===== src/rtl/regfile_sequencer.sv =====
// Multi-cycle sequencer for a single-port register file: reads ra/rb, runs the ALU,
// writes rd back, and keeps registered result/zero/carry flags.
`timescale 1ns/1ps
module regfile_sequencer #(
    parameter int unsigned DATA_W         = 8,
    parameter int unsigned ADDR_W         = 3,
    parameter bit          CLEAR_ON_RESET = 1'b0
) (
    input  logic              clk,
    input  logic              reset,
    input  logic              req_valid,
    output logic              req_ready,
    input  logic [2:0]        req_op,
    input  logic [ADDR_W-1:0] req_rd,
    input  logic [ADDR_W-1:0] req_ra,
    input  logic [ADDR_W-1:0] req_rb,
    input  logic [DATA_W-1:0] req_imm,
    output logic [ADDR_W-1:0] rf_address,
    output logic              rf_load,
    output logic [DATA_W-1:0] rf_d_in,
    output logic              rf_reset_all,
    input  logic [DATA_W-1:0] rf_q_out,
    output logic              done,
    output logic [DATA_W-1:0] result,
    output logic              flag_zero,
    output logic              flag_carry
);

    localparam int unsigned OP_W = 3;

    localparam logic [OP_W-1:0] OP_ADD = 3'b000;
    localparam logic [OP_W-1:0] OP_SUB = 3'b001;
    localparam logic [OP_W-1:0] OP_AND = 3'b010;
    localparam logic [OP_W-1:0] OP_OR  = 3'b011;
    localparam logic [OP_W-1:0] OP_XOR = 3'b100;
    localparam logic [OP_W-1:0] OP_LDI = 3'b101;
    localparam logic [OP_W-1:0] OP_MOV = 3'b110;

    typedef enum logic [2:0] {
        ST_IDLE,
        ST_READ_A,
        ST_READ_B,
        ST_WRITE,
        ST_CLEAR
    } state_t;

    state_t            state;
    logic [OP_W-1:0]   op;
    logic [ADDR_W-1:0] rd;
    logic [ADDR_W-1:0] ra;
    logic [ADDR_W-1:0] rb;
    logic [DATA_W-1:0] imm;
    logic [DATA_W-1:0] opa;
    logic [DATA_W-1:0] opb;
    logic [DATA_W:0]   alu;

    // ALU with the carry/borrow in the extra top bit
    always_comb begin
        alu = '0;
        case (op)
            OP_ADD:  alu = {1'b0, opa} + {1'b0, opb};
            OP_SUB:  alu = {1'b0, opa} - {1'b0, opb};
            OP_AND:  alu = {1'b0, opa & opb};
            OP_OR:   alu = {1'b0, opa | opb};
            OP_XOR:  alu = {1'b0, opa ^ opb};
            OP_LDI:  alu = {1'b0, imm};
            OP_MOV:  alu = {1'b0, opa};
            default: alu = '0;
        endcase
    end

    // Sequencer state, latched request fields, operands and flags
    always_ff @(posedge clk) begin
        if (reset) begin
            state      <= CLEAR_ON_RESET ? ST_CLEAR : ST_IDLE;
            op         <= '0;
            rd         <= '0;
            ra         <= '0;
            rb         <= '0;
            imm        <= '0;
            opa        <= '0;
            opb        <= '0;
            result     <= '0;
            flag_zero  <= 1'b0;
            flag_carry <= 1'b0;
        end else begin
            case (state)
                ST_IDLE: begin
                    if (req_valid) begin
                        op  <= req_op;
                        rd  <= req_rd;
                        ra  <= req_ra;
                        rb  <= req_rb;
                        imm <= req_imm;
                        case (req_op)
                            OP_LDI:  state <= ST_WRITE;
                            OP_ADD, OP_SUB, OP_AND, OP_OR, OP_XOR, OP_MOV:
                                     state <= ST_READ_A;
                            default: state <= ST_CLEAR;
                        endcase
                    end
                end
                ST_READ_A: begin
                    opa   <= rf_q_out;
                    state <= (op == OP_MOV) ? ST_WRITE : ST_READ_B;
                end
                ST_READ_B: begin
                    opb   <= rf_q_out;
                    state <= ST_WRITE;
                end
                ST_WRITE: begin
                    result     <= alu[DATA_W-1:0];
                    flag_zero  <= (alu[DATA_W-1:0] == '0);
                    flag_carry <= alu[DATA_W];
                    state      <= ST_IDLE;
                end
                ST_CLEAR: begin
                    result     <= '0;
                    flag_zero  <= 1'b1;
                    flag_carry <= 1'b0;
                    state      <= ST_IDLE;
                end
                default: state <= ST_IDLE;
            endcase
        end
    end

    // Register-file strobes decoded from state; reset masks them in the same cycle
    always_comb begin
        req_ready    = (state == ST_IDLE) && !reset;
        rf_address   = '0;
        rf_load      = 1'b0;
        rf_d_in      = '0;
        rf_reset_all = 1'b0;
        done         = 1'b0;
        if (!reset) begin
            case (state)
                ST_READ_A: rf_address = ra;
                ST_READ_B: rf_address = rb;
                ST_WRITE: begin
                    rf_address = rd;
                    rf_load    = 1'b1;
                    rf_d_in    = alu[DATA_W-1:0];
                    done       = 1'b1;
                end
                ST_CLEAR: begin
                    rf_reset_all = 1'b1;
                    done         = 1'b1;
                end
                default: ;
            endcase
        end
    end

endmodule


===== config.mk =====
export PLATFORM = ihp-sg13g2
export DESIGN_NAME = regfile_sequencer
export DESIGN_NICKNAME = d
export VERILOG_FILES = /design/src/rtl/regfile_sequencer.sv
export SDC_FILE = /design/constraint.sdc
export NUM_CORES = 1
export LEC_CHECK = 0
export BUFFER_PORTS_ARGS = -buffer_cell sg13g2_buf_2
export CORE_UTILIZATION = 35
export DETAILED_ROUTE_END_ITERATION = 7
export GPL_TIMING_DRIVEN = 0
export SYNTH_ARGS = -nofsm -noshare
export SYNTH_HDL_FRONTEND = slang
export SYNTH_SLANG_ARGS = --single-unit

===== constraint.sdc =====
create_clock -name clk -period 1.7 [get_ports clk]
set_input_delay 0.17 -clock clk [delete_from_list [all_inputs] [get_ports clk]]
set_output_delay 0.17 -clock clk [all_outputs]
set_load 0.05 [all_outputs]

===== ihp-sg13g2_excerpts/config.mk =====
# Some lines of ihp-sg13g2/config.mk
# The design's config.mk overrides what is set with ?=.
export DONT_USE_CELLS += \
sg13g2_lgcp_1 \
sg13g2_sighold \
sg13g2_slgcp_1 \
sg13g2_dfrbp_2
export IO_PLACER_V ?= Metal2
export IO_PLACER_H ?= Metal3
export CORE_MARGIN ?= 17.5
export PLACE_DENSITY ?= 0.65
export MIN_ROUTING_LAYER    ?= Metal2
export MAX_ROUTING_LAYER    ?= Metal5

===== ihp-sg13g2_excerpts/tech.lef =====
# Some lines of ihp-sg13g2/lef/sg13g2_tech.lef
LAYER Metal1
  TYPE ROUTING ;
  DIRECTION HORIZONTAL ;
  PITCH 0.42 ;
  WIDTH 0.16 ;
END Metal1
LAYER Metal2
  TYPE ROUTING ;
  DIRECTION VERTICAL ;
  PITCH 0.48 ;
  WIDTH 0.20 ;
END Metal2
LAYER Metal3
  TYPE ROUTING ;
  DIRECTION HORIZONTAL ;
  PITCH 0.42 ;
  WIDTH 0.20 ;
END Metal3
LAYER Metal4
  TYPE ROUTING ;
  DIRECTION VERTICAL ;
  PITCH 0.48 ;
  WIDTH 0.20 ;
END Metal4
LAYER Metal5
  TYPE ROUTING ;
  DIRECTION HORIZONTAL ;
  PITCH 0.42 ;
  WIDTH 0.20 ;
END Metal5
# Some lines of ihp-sg13g2/lef/sg13g2_stdcell.lef
SITE CoreSite
  CLASS CORE ;
  SIZE 0.48 BY 3.78 ;
END CoreSite

===== ihp-sg13g2_excerpts/setRC.tcl =====
# Some lines of ihp-sg13g2/setRC.tcl
# Resistance in kohm and capacitance in pF, per um of wire. Final timing uses extracted values instead.
set_layer_rc -layer Metal2 -resistance 2.53519E-03 -capacitance 1.69121E-04
set_layer_rc -layer Metal3 -resistance 1.54329E-03 -capacitance 1.82832E-04
set_layer_rc -layer Metal4 -resistance 6.31424E-04 -capacitance 1.66454E-04
set_layer_rc -layer Metal5 -resistance 6.84051E-04 -capacitance 8.57431E-05
set_wire_rc -signal -resistance 2.07259E-03 -capacitance 1.73072E-04
set_wire_rc -clock -resistance 2.48603E-03 -capacitance 1.44812E-04

===== ihp-sg13g2_excerpts/cells.lib =====
/* Parts of the Liberty data used for synthesis and timing (excerpt, values as in the source).
   Cells: for some kinds of gate, the type with the most instances after synthesis of the first run.
   Some cells of the worst setup path after layout of the first run are included. Some of that
   path's arcs have their delay table, with only the index points near the path's slews and loads.
   Where several tables fit an arc's edges, the slowest sets its delay; tables that set no delay on
   this path are left out. Further tables are examples, with their first few index points only.
   Everything else is left out. */
/* ihp-sg13g2/lib/sg13g2_stdcell_typ_1p20V_25C.lib */
library (sg13g2_stdcell_typ_1p20V_25C) {
  delay_model : table_lookup;
  capacitive_load_unit (1,pf);
  leakage_power_unit : "1pW";
  time_unit : "1ns";
  voltage_unit : "1V";
  nom_temperature : 25;
  nom_voltage : 1.2;
  operating_conditions (sg13g2_stdcell_typ_1p20V_25C) {
    process : 1;
    temperature : 25;
    voltage : 1.2;
  }
  lu_table_template (TIMING_DELAY_7x7ds1) {
    variable_1 : input_net_transition;
    variable_2 : total_output_net_capacitance;
  }
  power_lut_template (passive_POWER_7x1ds1) {
    variable_1 : input_transition_time;
  }
  cell (sg13g2_a21oi_1) {
    area : 9.072;
    cell_leakage_power : 114.477;
    pin (Y) {
      direction : "output";
      function : "!((A1*A2)+B1)";
      max_capacitance : 0.3;
    }
    pin (A1) {
      direction : "input";
      capacitance : 0.00301392;
    }
    pin (A2) {
      direction : "input";
      capacitance : 0.00304949;
    }
    pin (B1) {
      direction : "input";
      capacitance : 0.00287829;
    }
  }
  cell (sg13g2_a221oi_1) {
    area : 14.5152;
    pin (Y) {
      direction : "output";
      function : "!((A1*A2)+(B1*B2)+C1)";
      max_capacitance : 0.3;
      timing () {
        related_pin : "C1";
        timing_sense : negative_unate;
        timing_type : combinational;
        when : "(!A1 * !A2 * B1 * !B2)";
        cell_rise (TIMING_DELAY_7x7ds1) {
          index_1 ("0.0186, 0.0966");
          index_2 ("0.001, 0.0234");
          values ( \
            "0.0608354, 0.227885", \
            "0.0892334, 0.26018" \
          );
        }
      }
    }
    pin (A1) {
      direction : "input";
      capacitance : 0.00296655;
    }
    pin (A2) {
      direction : "input";
      capacitance : 0.00300247;
    }
    pin (B1) {
      direction : "input";
      capacitance : 0.00292453;
    }
    pin (B2) {
      direction : "input";
      capacitance : 0.00302059;
    }
    pin (C1) {
      direction : "input";
      capacitance : 0.0028559;
    }
  }
  cell (sg13g2_buf_1) {
    area : 7.2576;
    cell_leakage_power : 110.317;
    pin (X) {
      direction : "output";
      function : "A";
      max_capacitance : 0.3;
    }
    pin (A) {
      direction : "input";
      capacitance : 0.00226339;
    }
  }
  cell (sg13g2_buf_4) {
    area : 14.5152;
    pin (X) {
      direction : "output";
      function : "A";
      max_capacitance : 1.2;
      timing () {
        related_pin : "A";
        timing_sense : positive_unate;
        timing_type : combinational;
        cell_rise (TIMING_DELAY_7x7ds1) {
          index_1 ("0.174, 0.3294, 0.6408");
          index_2 ("0.001, 0.0936, 0.156");
          values ( \
            "0.142069, 0.221334, 0.264958", \
            "0.186016, 0.270647, 0.313167", \
            "0.250398, 0.343617, 0.387176" \
          );
        }
      }
    }
    pin (A) {
      direction : "input";
      capacitance : 0.00370215;
    }
  }
  cell (sg13g2_dfrbpq_1) {
    area : 48.9888;
    cell_leakage_power : 510.516;
    pin (Q) {
      direction : "output";
      function : "IQ";
      max_capacitance : 0.3;
    }
    pin (CLK) {
      direction : "input";
      capacitance : 0.00276968;
      internal_power () {
        rise_power (passive_POWER_7x1ds1) {
          index_1 ("0.0186, 0.0966");
          values ( \
            "0.0110468, 0.0106605" \
          );
        }
      }
    }
    pin (D) {
      direction : "input";
      capacitance : 0.00141962;
    }
    pin (RESET_B) {
      direction : "input";
      capacitance : 0.00508666;
    }
    ff (IQ,IQN) {
      clear : "RESET_B'";
      clocked_on : "CLK";
      next_state : "D";
    }
  }
  cell (sg13g2_dfrbpq_2) {
    area : 50.8032;
    pin (Q) {
      direction : "output";
      function : "IQ";
      max_capacitance : 0.6;
      timing () {
        related_pin : "CLK";
        timing_sense : non_unate;
        timing_type : rising_edge;
        cell_fall (TIMING_DELAY_7x7ds1) {
          index_1 ("0.0186, 0.0966");
          index_2 ("0.001, 0.0468");
          values ( \
            "0.166796, 0.229169", \
            "0.204373, 0.266674" \
          );
        }
      }
    }
    pin (CLK) {
      direction : "input";
      capacitance : 0.00277906;
    }
    pin (D) {
      direction : "input";
      capacitance : 0.00142328;
    }
    pin (RESET_B) {
      direction : "input";
      capacitance : 0.00513072;
    }
    ff (IQ,IQN) {
      clear : "RESET_B'";
      clocked_on : "CLK";
      next_state : "D";
    }
  }
  cell (sg13g2_nand2_1) {
    area : 7.2576;
    cell_leakage_power : 81.2456;
    pin (Y) {
      direction : "output";
      function : "!(A*B)";
      max_capacitance : 0.3;
    }
    pin (A) {
      direction : "input";
      capacitance : 0.00288593;
    }
    pin (B) {
      direction : "input";
      capacitance : 0.00297812;
    }
  }
  cell (sg13g2_nand2b_1) {
    area : 9.072;
    pin (Y) {
      direction : "output";
      function : "!(!A_N*B)";
      max_capacitance : 0.3;
      timing () {
        related_pin : "A_N";
        timing_sense : positive_unate;
        timing_type : combinational;
        cell_fall (TIMING_DELAY_7x7ds1) {
          index_1 ("0.0186, 0.0966");
          index_2 ("0.001, 0.0234");
          values ( \
            "0.0626503, 0.158686", \
            "0.0948581, 0.191487" \
          );
        }
      }
    }
    pin (A_N) {
      direction : "input";
      capacitance : 0.00224218;
    }
    pin (B) {
      direction : "input";
      capacitance : 0.00302537;
    }
  }
  cell (sg13g2_nor2_2) {
    area : 10.8864;
    pin (Y) {
      direction : "output";
      function : "!(A+B)";
      max_capacitance : 0.3;
      timing () {
        related_pin : "B";
        timing_sense : negative_unate;
        timing_type : combinational;
        cell_fall (TIMING_DELAY_7x7ds1) {
          index_1 ("0.0966, 0.174, 0.3294");
          index_2 ("0.001, 0.0234");
          values ( \
            "0.0386333, 0.0870498", \
            "0.0485818, 0.112864", \
            "0.060578, 0.150354" \
          );
        }
      }
    }
    pin (A) {
      direction : "input";
      capacitance : 0.00580332;
    }
    pin (B) {
      direction : "input";
      capacitance : 0.00560432;
    }
  }
  cell (sg13g2_o21ai_1) {
    area : 9.072;
    cell_leakage_power : 126.64;
    pin (Y) {
      direction : "output";
      function : "!((A1+A2)*B1)";
      max_capacitance : 0.3;
    }
    pin (A1) {
      direction : "input";
      capacitance : 0.00337155;
    }
    pin (A2) {
      direction : "input";
      capacitance : 0.0033406;
    }
    pin (B1) {
      direction : "input";
      capacitance : 0.00320963;
    }
  }
  cell (sg13g2_xnor2_1) {
    area : 14.5152;
    pin (Y) {
      direction : "output";
      function : "!(A^B)";
      max_capacitance : 0.3;
      timing () {
        related_pin : "A";
        timing_sense : positive_unate;
        timing_type : combinational;
        when : "B";
        cell_fall (TIMING_DELAY_7x7ds1) {
          index_1 ("0.0186, 0.0966");
          index_2 ("0.001, 0.0234");
          values ( \
            "0.071193, 0.16795", \
            "0.106734, 0.203694" \
          );
        }
      }
    }
    pin (A) {
      direction : "input";
      capacitance : 0.00562179;
    }
    pin (B) {
      direction : "input";
      capacitance : 0.00508831;
    }
  }
}

# Word-level counts from Yosys, hierarchy flattened
# Cells that the tools add are included.
# word_totals
ram_bits	0
in_bits	31
output_inout_bits	25
word_cells	61
n_memories	0
register_bits	49
rom_bits	0
latch_bits	0
# classes
addsub	2
n_div	0
n_eq_ne	17
reduce_logical	10
multipliers	0
n_shift	0
mux	18
n_bitwise	3
order_cmp	0
# ops
operator	n
9-bit case mux with 7 select lines	1
3-bit == test (second input constant)	7
3-bit by 2-bit == test with 1-bit output (second input constant)	6
3-bit case mux with 3 select lines	2
8-bit two-way mux	2
8-bit case mux with 2 select lines	1
8-bit by 8-bit adder with 9-bit output	1
3-bit by 1-bit == test with 1-bit output (second input constant)	3
3-bit logical NOT	3
8-bit by 8-bit subtractor with 9-bit output	1
8-bit bitwise AND	1
8-bit logical NOT	1
8-bit OR	1
8-bit XOR	1
1-bit two-way mux	7
3-bit two-way mux	2
3-bit case mux with 2 select lines	1
6-bit OR reduction	1
1-bit case mux with 2 select lines	2
2-bit inequality test (second input constant)	1
2-bit AND reduction	1
2-bit nonzero test	1
2-bit OR reduction	1
1-bit logical AND	1
1-bit logical NOT	1

# Logic depth before layout (Yosys ltp)
# Gate-level depths: netlist of the first run.
# depth
ltp_word	5
mapped_depth	12
depth_no_buf	9

# Worst setup path after synthesis of the first run
# Ideal clock, no wire load.
# synth_path
path_kind	flip-flop to flip-flop
startpoint	register op[1]
endpoint	register result[7]
t_arrival_ps	1921
period_less_slack_ps	2043
path_slack_ps	-343
path_buffers	3
setup_time_ps	122
required_time_ps	1578
path_stages_with_launch	13
path_cell_list	dfrbpq_1 > buf_8 > nand2b_2 > o21ai_1 > a221oi_1 > a221oi_1 > buf_4 > a221oi_1 > buf_2 > a221oi_1 > a221oi_1 > nor2_1 > a21o_1
# synth_between
elab_chain_len	3
elab_cells_between_ends	9
classes_between	eq/ne: 6; mux: 2; reduce/logical: 1
# synth_rtl
item	line_no	rtl
from (decl)	48	logic [OP_W-1:0] op;
from (signal assigned)	90	op <= req_op;
3-bit == test (tied with other cells)	60	case (op)
9-bit case mux with 7 select lines *	60	
8-bit case mux with 2 select lines *	87	case (state)
to (signal assigned)	112	result <= alu[DATA_W-1:0];
to (decl)	24	output logic [DATA_W-1:0] result,
# Mark *: on every way between the ends. The rest lies on a longest branch, timed or not.
# A chain may end at the register's enable or synchronous reset.

# Worst setup path in the final report of the first run
# layout_path
startpoint	register opb[1]
endpoint	output rf_d_in[5]
# layout_between
elab_chain_len	4
elab_cells_between_ends	5
classes_between	add/sub: 2; mux: 3
# layout_rtl
item	line_no	rtl
from (decl)	54	logic [DATA_W-1:0] opb;
from (signal assigned)	108	opb <= rf_q_out;
8-bit by 8-bit subtractor with 9-bit output / 8-bit by 8-bit adder with 9-bit output (equally long branches)	62, 61	
9-bit case mux with 7 select lines *	60	
8-bit two-way mux *	137	case (state)
8-bit two-way mux *	136	if (!reset) begin
to (decl)	20	output logic [DATA_W-1:0] rf_d_in,
# Marked as above.

# Use of the excerpt's cells after synthesis of the first run
# synth_cell_usage
cell_type	n	area_um2
nand2_1	101	733.0
a21oi_1	64	580.6
o21ai_1	52	471.7
dfrbpq_1	49	2400.5
buf_1	44	319.3
a221oi_1	17	246.8
xnor2_1	12	174.2
nand2b_1	12	108.9
buf_4	2	29.0
other types (24)	185	1801.1
all cells	538	6865.0

# Cell delays on the worst setup path of the routed design of the first run
# Loads are pin plus wire capacitance. Wire resistance can move a delay away from a plain table lookup.
# layout_launch
path_kind	flip-flop to output port
launch_clk_at_ns	0.1771
# layout_arcs
cell_type	arc	edge_in_out	input_wire_delay_ns	input_slew_ns	fanout	load_cap_pF	cell_delay_ns	out_arrival_ns
dfrbpq_2	CLK to Q	rise to fall	0.0000	0.0330	2	0.0160	0.1940	0.3711
buf_8	A to X	fall to fall	0.0002	0.0374	3	0.0294	0.0819	0.4532
buf_16	A to X	fall to fall	0.0006	0.0265	6	0.0402	0.0738	0.5276
nand2b_1	A_N to Y	fall to fall	0.0003	0.0234	1	0.0034	0.0752	0.6031
a221oi_1	C1 to Y	fall to rise	0.0000	0.0385	2	0.0122	0.1518	0.7549
a221oi_1	C1 to Y	rise to fall	0.0001	0.2128	2	0.0095	0.1075	0.8624
a221oi_1	A1 to Y	fall to rise	0.0002	0.1133	1	0.0094	0.2154	1.0780
buf_4	A to X	rise to rise	0.0001	0.1809	2	0.0223	0.1622	1.2404
a221oi_1	A1 to Y	rise to fall	0.0004	0.0451	1	0.0045	0.0795	1.3203
buf_2	A to X	fall to fall	0.0000	0.0765	6	0.0302	0.1273	1.4477
buf_1	A to X	fall to fall	0.0006	0.0590	1	0.0079	0.0869	1.5352
xnor2_1	A to Y	fall to fall	0.0001	0.0344	1	0.0067	0.1028	1.6381
a221oi_1	A1 to Y	fall to rise	0.0001	0.0594	2	0.0134	0.2332	1.8715
nor2_2	B to Y	rise to fall	0.0002	0.2308	2	0.0133	0.0932	1.9648
buf_8	A to X	fall to fall	0.0001	0.0658	1	0.0528	0.1036	2.0686
# layout_path_end
t_arrival_ns	2.0693
required_time_ns	1.5300
path_slack_ns	-0.5393

==> summary.txt, run 1 <==
Setup path
  – CP Cell Sequence: buf_8 > buf_16 > nand2b_1 > a221oi_1 > a221oi_1 > a221oi_1 > buf_4 > a221oi_1 > buf_2 > buf_1 > xnor2_1 > a221oi_1 > nor2_2 > buf_8
  – Top cell by count, worst path: a221oi_1
  – CP max stage cell: a221oi_1
  – Critical path origin: opb[1]
  – WP data arrival: 2.07 ns
  – Worst Path Required: 1.53 ns
  – Maximum fanout along the worst path: 6
  – Reg-to-reg startpoint: opb[1]
  – Startpoint Class: flop
  – Crit. End Element: output pin
  – Max incr delay on CP: 0.23 ns
  – WS Path Type: flop to output pin

Clock tree
  – CTS tree: built
  – CTS Buf Count: 9
  – Hold Buf Count CTS: 0
  – H-tree levels: 3
  – Clock transition at the registers of the reported paths: 0.03 ns
  – Max Root-Sink Buffers: 2
  – Worst-Skew Late Latency: 0.18 ns
  – CTS Root Cell: buf_8
  – Clk sinks: around 50

Synth
  – Sequential area share after synthesis: 35.0%
  – Yosys top cell by area: dfrbpq_1
  – Top cell type's share of synthesized area: 35.0%
  – Mapped Cells: 538
  – Main area contributors after synthesis: dfrbpq_1 (35%), nand2_1 (11%), a21oi_1 (8.5%)
  – Top FF cell, synth: dfrbpq_1
  – Synthesis-stage register bit count: 49
  – Yosys Warn Count: 1
  – Syn Std Cell Area: 6870 sq um
  – Syn avg cell area: 12.8 sq um
  – Synth unique cells: 33

STA
  – RSZ-0062 raised after global routing: yes
  – Clk_skew: between 0.003 and 0.004 ns
  – Max transition margin: 82.8%
  – Final hold vios: 0
  – Final cycle utilization of the critical path: 132%
  – Final setup violation count: 14
  – Slew @ Worst Pin: 0.432 ns
  – Max-fanout violation count: 0
  – Max Clock Freq: roughly 450 MHz
  – Fin worst setup slack: -0.539 ns
  – Clock period minus worst slack: 2.24 ns
  – Final slew viol count: 0

Drt
  – Routed len/inst: 25.7 um
  – Post-route ant nets: 0
  – DRC: 0
  – Via Count: between 4,000 and 5,000
  – Starting DRT DRC Count: 434
  – Routed wire length: 19,200 um
  – 1st-pass router iterations: 5
  – Via-to-Cell Ratio: 6.21

Cells and area
  – Fraction of layout cells with a size suffix above 1: between 10% and 20%
  – Commonest non-fill, non-tap cells in the layout: buf_1 (111), nand2_1 (100), buf_2 (66)
  – Nets: 775
  – ANT cells: 0
  – Most common cell after layout, fill and taps aside: buf_1
  – Fin cells: about 750
  – Area growth, synth to finish: 33.2%
  – Fillers: 1,181

Floorplanning
  – Tap cells: 0
  – Die Wd: 175 um
  – Initial core utilization: between 30% and 40%
  – Row cnt: 36
  – Core Box Area: 19,000 sq um
  – Ports: 56
  – Full die area: between 30,000 and 40,000 sq um
  – Die height: 175 um

Placed design
  – Port-buffer cells: 54
  – Setup WS pre-CTS: -0.838 ns
  – DPL Wire Length: around 14,000 um
  – Cell count after placement: roughly 680
  – GP Congestion: a little over 0.5

Run
  – Max Cap Violations: 0

Global routing
  – Initial antenna violation count: 0
  – Gr busiest metal: Metal2
  – Metal4 Use GR: less than 1%
  – GRT overflow: 0
  – Pin count of the biggest net entering global routing: 9
  – Vias in the first global route: 4,349
  – Gr usage total: a little over 8%
  – Metal2 Resource Use GR: 21.6%
  – Metal3 usage: 11.7%
  – First-pass GRT wire length: 28,700 um

Worst hold path
  – Worst Hold Class: input pin to flop
  – Hold wc startpoint: req_imm[7]

Power
  – Power density over cell area: 403 nW/um^2
  – Pleak: roughly 660 nW
  – VDD IR max: 20,900 uV

Run status
  – Violated checks: setup timing
  – Status: finished with violations
[cell type report]
class | instances | area [sq um] | area share (%)
plain buffers | 47 | 417 | 4.56
clock buffers | 9 | 212 | 2.32
clock inverters | 7 | 38.1 | 0.417
inverters | 24 | 138 | 1.51
multi-input cells | 412 | 3990 | 43.6
flip-flops and latches | 49 | 2410 | 26.3
tie cells | 49 | 356 | 3.89
repair buffers | 152 | 1590 | 17.4
[cells by family after synthesis]
group,count (synthesis),share of synthesized area [%]
flops,49,35.0
xor+xnor,15,3.17
compound gates,166,24.6
simple gates,226,27.7
other cells,1,0.106
buf+inv,76,8.19
mux,5,1.32
[metal layers]
metal / up-vias / wire length, um / part of all wire, %
Metal1: 2265 / - / -
Metal2: 2094 / 9790 / 51
Metal3: 289 / 7680 / 40
Metal4: 4 / 1750 / 9.1
Metal5: - / 14 / 0.073
[worst paths after layout]
check,end,cells past startpoint,slack (ns)
worst min register to register,result[6],2,0.29
worst max-delay path,rf_d_in[5],14,-0.54
worst min-delay path,imm[7],3,0.16
worst max register to register,flag_zero,15,-0.47
[what timing repair did]
| item | in CTS | in global routing |
|---|---|---|
| gates resized for setup | 51 | 41 |
| pin swaps | 21 | 27 |
| setup buffers | 51 | 26 |
| setup endpoints to repair | 16 | 26 |
[cell usage after synthesis (4+ instances only)]
library cell and n:
nand2_1 101, xnor2_1 12, nor3_1 19, and2_1 9, nor2_1 34, or2_1 6
buf_2 4, a21oi_1 64, a22oi_1 17, nand3b_1 4, buf_1 44, o21ai_1 52
nor4_1 6, inv_1 24, a221oi_1 17, nand3_1 16, mux2_1 5, a21o_1 16
nand2b_1 12, nand4_1 5, dfrbpq_1 49
[worst max-delay path, delay by kind of cell (launching register included)]
kind | cells | cell delay (ns)
flip-flops | 1 | 0.19
AND/OR/NAND/NOR | 2 | 0.17
AO/OA/AOI/OAI | 5 | 0.79
buffers and inverters | 6 | 0.63
XOR/XNOR | 1 | 0.10
[state kept, by name, indices dropped and copies added, names as in the netlist]
register,flops
state,3
imm,8
rb,3
flag_carry,1
opb,8
result,8
flag_zero,1
ra,3
op,3
rd,3
opa,8
[report_power, final]
part	switching (mW)	internal (mW)
combinational	0.698	0.556
clock	0.329	0.403
sequential	0.0330	1.66
[through the flow]
| step | TNS (ns) | util, % | power (mW) | area (sq um) | hold WS, ns |
|---|---|---|---|---|---|
| after CTS | -4.70 | 46.8 | 3.57 | 8900 | 0.146 |
| after global placement | -3.99 | 40.6 | 2.60 | 7720 | 0.275 |
| after global routing | -6.66 | 48.1 | 3.85 | 9150 | 0.142 |
| after floorplan | -0.861 | - | 2.38 | 7230 | 0.272 |
| after detailed placement | -8.77 | 42.1 | 2.66 | 8000 | 0.278 |
| final | -5.02 | 48.1 | 3.68 | 9150 | 0.162 |
Power figures use the tool's default switching activity.
==> run 2, diff against run 1 <==
- SKIP_CTS_REPAIR_TIMING: unset -> 1
==> run 2 against run 1 <==
The run still ends with setup timing unresolved; maximum frequency grew 2.4%; setup slack gained 0.053 ns; critical endpoint is now rf_d_in[6]; design area is 3.0% lower; clock power is 0.5% lower; register-to-register slack better by 0.05 ns; sequential share of layout area rose by 0.77 points.
==> summary.txt, run 2 (synthesis results as in run 1) <==
Drt
  – Routed len/inst: 25.0 um (was 25.7 um)
  – Starting DRT DRC Count: 368 (was 434)
  – Routed wire length: 18,300 um (was 19,200 um)
  – Via Count: 4,466 (was 4,652)
  – Post-route ant nets: 0 (unchanged)
  – 1st-pass router iterations: 4 (was 5)
  – DRC: 0 (unchanged)
  – Via-to-Cell Ratio: 6.08 (was 6.21)

STA
  – Final cycle utilization of the critical path: 129% (was 132%)
  – Slew @ Worst Pin: 0.419 ns (was 0.432 ns)
  – Max-fanout violation count: 0 (unchanged)
  – Max transition margin: 83.3% (was 82.8%)
  – Clock period minus worst slack: 2.19 ns (was 2.24 ns)
  – Max Clock Freq: 457 MHz (was 447 MHz)
  – Fin worst setup slack: -0.487 ns (was -0.539 ns)
  – Clk_skew: 0.00326 ns (was 0.00374 ns)
  – Final hold vios: 0 (unchanged)
  – WHS: 0.161 ns (was 0.162 ns)
  – Final slew viol count: 0 (unchanged)
  – Final setup violation count: 14 (unchanged)
  – RSZ-0062 raised after global routing: yes (unchanged)

Placed design
  – Setup WS pre-CTS: -0.838 ns (unchanged)
  – GP Congestion: 0.520 (unchanged)
  – Port-buffer cells: 54 (unchanged)
  – DPL Wire Length: 13,900 um (unchanged)
  – Post-Place Cell Area: 8000 sq um (unchanged)

Floorplanning
  – Core Box Area: 19,000 sq um (unchanged)
  – Die Wd: 175 um (unchanged)
  – Full die area: 30,600 sq um (unchanged)
  – Die height: 175 um (unchanged)
  – Row cnt: 36 (unchanged)
  – Ports: 56 (unchanged)
  – Initial core utilization: 36.1% (unchanged)
  – Tap cells: 0 (unchanged)

Power
  – Final Power: 3.51 mW (was 3.68 mW)
  – Pleak: 669 nW (was 663 nW)
  – Clock share of power: 20.7% (was 19.9%)
  – NetSw: 1.00 mW (was 1.06 mW)
  – P_int: 2.51 mW (was 2.62 mW)
  – Power density over cell area: 396 nW/um^2 (was 403 nW/um^2)
  – VDD IR max: 9730 uV (was 20,900 uV)
  – Reg power frac: 48.2% (was 46.1%)
  – Net Sw Frac: 28.5% (was 28.8%)
  – Part of the power in combinational logic: 31.1% (was 34.1%)

Cells and area
  – Area growth, synth to finish: 29.3% (was 33.2%)
  – Post-Layout Inst Area: 8870 sq um (was 9150 sq um)
  – Most common cell after layout, fill and taps aside: buf_1 (unchanged)
  – Commonest non-fill, non-tap cells in the layout: buf_1 (106), nand2_1 (100), buf_2 (61), a21oi_1 (61), o21ai_1 (52) (was buf_1 (111), nand2_1 (100), buf_2 (66))
  – Fraction of layout cells with a size suffix above 1: 15.4% (was 17.0%)
  – Area of the multi-input gates: 3980 sq um (was 3990 sq um)
  – Utilization after layout: 46.7% (was 48.1%)
  – ANT cells: 0 (unchanged)
  – Area occupied by registers: 2400 sq um (was 2410 sq um)
  – Fillers: 1,216 (was 1,181)
  – Nets: 761 (was 775)

Worst hold path
  – Hold path depth: 3 (unchanged)
  – Worst Hold Class: input pin to flop (unchanged)

Setup path
  – WS Path Type: flop to output pin (unchanged)
  – Maximum fanout along the worst path: 7 (was 6)
  – Crit. End Element: output pin (unchanged)
  – R2R depth: 13 (was 15)
  – Startpoint Class: flop (unchanged)
  – WP data arrival: 2.02 ns (was 2.07 ns)
  – Worst Path Required: 1.53 ns (about the same)

Run
  – Max Cap Violations: 0 (unchanged)

Global routing
  – First-pass GRT wire length: 27,300 um (was 28,700 um)
  – Vias in the first global route: 4,161 (was 4,349)
  – Initial antenna violation count: 0 (unchanged)
  – Pin count of the biggest net entering global routing: 9 (unchanged)
  – Gr usage total: 7.79% (was 8.20%)
  – GRT overflow: 0 (unchanged)

Clock tree
  – Worst-Skew Late Latency: 0.18 ns (about the same)
  – CTS Root Cell: buf_8 (unchanged)
  – CTS Buf Count: 9 (unchanged)
  – H-tree levels: 3 (unchanged)
  – Clock transition at the registers of the reported paths: 0.03 ns (about the same)
  – CTS tree: built (unchanged)
  – Max Root-Sink Buffers: 2 (unchanged)
  – Clk sinks: 49 (unchanged)

Run status
  – Status: finished with violations (unchanged)
  – Violated checks: setup timing (unchanged)
run 2: cell types whose count changed in the layout (fill, tap and decap cells not counted), sizes merged:
cell  before  now
buf      208  194
run 2: power groups by stage:
stage	clock network, mW	registers [mW]	logic (mW)
2_1_floorplan	0	1.71	0.671
3_3_place_gp	0	1.70	0.897
3_5_place_dp	0	1.70	0.956
4_1_cts	0.748	1.69	0.960
5_1_grt	0.797	1.70	1.18
6_report	0.728	1.69	1.09
run 2: worst max-delay path: stages (launching register included):
cell and delay [ns]:
dfrbpq_1 0.18, buf_8 0.08, nand2b_2 0.16, o21ai_1 0.17, a221oi_1 0.14, a221oi_1 0.19
buf_4 0.14, a221oi_1 0.08, buf_2 0.13, o21ai_1 0.15, nand3b_1 0.12, and3_1 0.15
nor2_2 0.04, buf_8 0.10
run 2: final timing paths:
check                to        from  slack [ns]
max          rf_d_in[6]       op[1]       -0.49
min              imm[7]  req_imm[7]        0.16
max reg2reg   flag_zero       op[1]       -0.42
min reg2reg   result[6]   result[6]        0.29
run 2: final cells by class:
type                       count  share of cell area (%)
sequential                    49                    27.1
clock inverter                 7                   0.429
inverter                      24                    1.49
buffer                        50                    4.89
multi-input combinational    412                    44.8
clock buffer                   9                    2.39
tie                           49                    4.01
timing repair buffer         135                    14.9
run 2: per-layer routing:
metal   global-route usage [%]  up-vias  wire [um]
Metal1                       -     2234          -
Metal2                    20.3     2002       9580
Metal3                    11.5      230       7490
Metal4                   0.487        0       1280
Metal5                       0        -          0
run 2: per-stage QoR:
stage                     setup TNS (ns)  instances
after floorplan                   -0.861        586
after global placement             -3.99        640
after detailed placement           -8.77        678
after CTS                         -10.43        694
after global routing               -5.83        735
final                              -4.29        735
==> run 3, diff against run 2 <==
- GPL_ROUTABILITY_DRIVEN: unset -> 0
- SETUP_SLACK_MARGIN: unset -> 0.02
==> run 3 against run 2 <==
The flow still finishes with violations (setup timing); sequential power is essentially flat; first-iteration DRC count increased by 3.3%; via count down 0.38%; worst hold slack got worse by 0.00075 ns; critical endpoint is now rf_d_in[7]; die area stayed put; register-to-register slack lost 0.02 ns.
==> summary.txt, run 3 (synthesis results as in run 1) <==
Drt
  – Via-to-Cell Ratio: 6.04 (was 6.08)
  – Via Count: 4,449 (was 4,466)
  – Routed wire length: 18,100 um (was 18,300 um)
  – Routed len/inst: 24.5 um (was 25.0 um)
  – Starting DRT DRC Count: 380 (was 368)
  – Post-route ant nets: 0 (unchanged)
  – DRC: 0 (unchanged)
  – 1st-pass router iterations: 5 (was 4)

Clock tree
  – Max Root-Sink Buffers: 2 (unchanged)
  – Worst-Skew Late Latency: 0.18 ns (about the same)
  – Clk sinks: 49 (unchanged)
  – Clock transition at the registers of the reported paths: 0.03 ns (about the same)
  – H-tree levels: 3 (unchanged)
  – CTS Buf Count: 9 (unchanged)
  – CTS tree: built (unchanged)
  – CTS Root Cell: buf_8 (unchanged)

Floorplanning
  – Die height: 175 um (unchanged)
  – Initial core utilization: 36.1% (unchanged)
  – Row cnt: 36 (unchanged)
  – Core Box Area: 19,000 sq um (unchanged)
  – Tap cells: 0 (unchanged)
  – Ports: 56 (unchanged)
  – Die Wd: 175 um (unchanged)
  – Full die area: 30,600 sq um (unchanged)

Power
  – P_int: 2.52 mW (was 2.51 mW)
  – Net Sw Frac: 28.0% (was 28.5%)
  – Clock share of power: 20.4% (was 20.7%)
  – NetSw: 0.978 mW (was 1.00 mW)
  – VDD IR max: 6100 uV (was 9730 uV)
  – Power density over cell area: 392 nW/um^2 (was 396 nW/um^2)
  – Reg power frac: 48.3% (was 48.2%)
  – Pleak: 668 nW (was 669 nW)
  – Part of the power in combinational logic: 31.3% (was 31.1%)

Global routing
  – GRT overflow: 0 (unchanged)
  – Pin count of the biggest net entering global routing: 9 (unchanged)
  – Initial antenna violation count: 0 (unchanged)
  – Gr usage total: 7.84% (was 7.79%)
  – First-pass GRT wire length: 27,600 um (was 27,300 um)
  – Vias in the first global route: 4,211 (was 4,161)

Setup path
  – Top cell by count, worst path: a221oi_1 (unchanged)
  – Crit. End Element: output pin (unchanged)
  – Crit path max-delay family: compound AO/OA/AOI/OAI gates (unchanged)
  – Startpoint Class: flop (unchanged)
  – CP Cell Sequence: buf_8 > nand2b_2 > o21ai_1 > a221oi_1 > a221oi_1 > buf_4 > a221oi_1 > buf_2 > a221oi_1 > a221oi_1 > buf_2 > nor2_2 > buf_8 (was buf_8 > nand2b_2 > o21ai_1 > a221oi_1 > a221oi_1 > buf_4 > a221oi_1 > buf_2 > o21ai_1 > nand3b_1 > and3_1 > nor2_2 > buf_8)
  – CP max stage cell: a221oi_1 (unchanged)
  – Bufs and invs on worst path: 5 (was 4)
  – WP data arrival: 2.07 ns (was 2.02 ns)
  – Max incr delay on CP: 0.19 ns (about the same)
  – WS Path Type: flop to output pin (unchanged)
  – Maximum fanout along the worst path: 7 (unchanged)
  – Worst Path Required: 1.53 ns (about the same)

Run status
  – Status: finished with violations (unchanged)
  – Violated checks: setup timing (unchanged)

Cells and area
  – Area growth, synth to finish: 30.0% (was 29.3%)
  – ANT cells: 0 (unchanged)
  – Fin cells: 737 (was 735)
  – Fraction of layout cells with a size suffix above 1: 14.9% (was 15.4%)
  – Nets: 763 (was 761)
  – Commonest non-fill, non-tap cells in the layout: buf_1 (112), nand2_1 (99), a21oi_1 (62) (was buf_1 (106), nand2_1 (100), buf_2 (61), a21oi_1 (61), o21ai_1 (52))
  – Most common cell after layout, fill and taps aside: buf_1 (unchanged)

Run
  – Max Cap Violations: 0 (unchanged)

Placed design
  – Cell count after placement: 678 (unchanged)
  – DPL Wire Length: 13,800 um (was 13,900 um)
  – Setup WS pre-CTS: -0.883 ns (was -0.838 ns)
  – Port-buffer cells: 54 (unchanged)

STA
  – Max Clock Freq: 447 MHz (was 457 MHz)
  – Max-fanout violation count: 0 (unchanged)
  – Clk_skew: 0.00624 ns (was 0.00326 ns)
  – RSZ-0062 raised after global routing: yes (unchanged)
  – Final slew viol count: 0 (unchanged)
  – Clock period minus worst slack: 2.24 ns (was 2.19 ns)
  – Final cycle utilization of the critical path: 132% (was 129%)
  – Fin worst setup slack: -0.537 ns (was -0.487 ns)
  – Max transition margin: 83.5% (was 83.3%)
  – Final hold vios: 0 (unchanged)
  – Setup TNS: -4.53 ns (was -4.29 ns)
  – Final setup violation count: 15 (was 14)
  – Slew @ Worst Pin: 0.413 ns (was 0.419 ns)

Worst hold path
  – Worst Hold Class: input pin to flop (unchanged)
-- run 3: path summary, 6_finish.rpt --
kind                  start          to  cells past startpoint  slack (ns)
setup / recovery      op[1]  rf_d_in[7]                     13       -0.54
hold / removal    req_ra[1]       ra[1]                      3        0.16
setup reg to reg      op[1]   flag_zero                     14       -0.44
hold reg to reg   result[6]   result[6]                      2        0.28
-- run 3: tightest hold or removal path, stage by stage --
cell     delay (ns)
buf_2          0.06
nand2_1        0.03
a21oi_1        0.05
-- run 3: layout make-up --
cell class / count / area, sq um
tie cells: 49 / 356
flip-flops and latches: 49 / 2400
fillers: 1184 / 10100
clock inverters: 7 / 38.1
inverters: 24 / 138
multi-input cells: 412 / 3980
plain buffers: 51 / 455
clock buffers: 9 / 212
repair buffers: 136 / 1340
-- run 3: power groups by stage --
stage / sequential, mW / combinational, mW / clock (mW)
floorplan: 1.71 / 0.671 / 0
global placement: 1.70 / 0.896 / 0
detailed placement: 1.70 / 0.952 / 0
CTS: 1.69 / 0.957 / 0.739
global route: 1.69 / 1.20 / 0.789
finish: 1.69 / 1.09 / 0.714
-- run 3: routing by layer --
metal   wire (um)  up-vias  global-route usage (%)
Metal5          0        -                       0
Metal4       1250        0                   0.280
Metal3       7470      217                    11.5
Metal2       9330     1983                    20.7
Metal1          -     2249                       -
-- run 3: stage by stage --
step                      instance area [sq um]  power, mW  utilization [%]  hold WS, ns
final                                      8920       3.50             46.9        0.161
after global routing                       8920       3.68             46.9        0.144
after CTS                                  8250       3.38             43.4        0.144
after detailed placement                   8000       2.66             42.1        0.282
after global placement                     7720       2.60             40.6        0.275
after floorplan                            7230       2.38                -        0.272
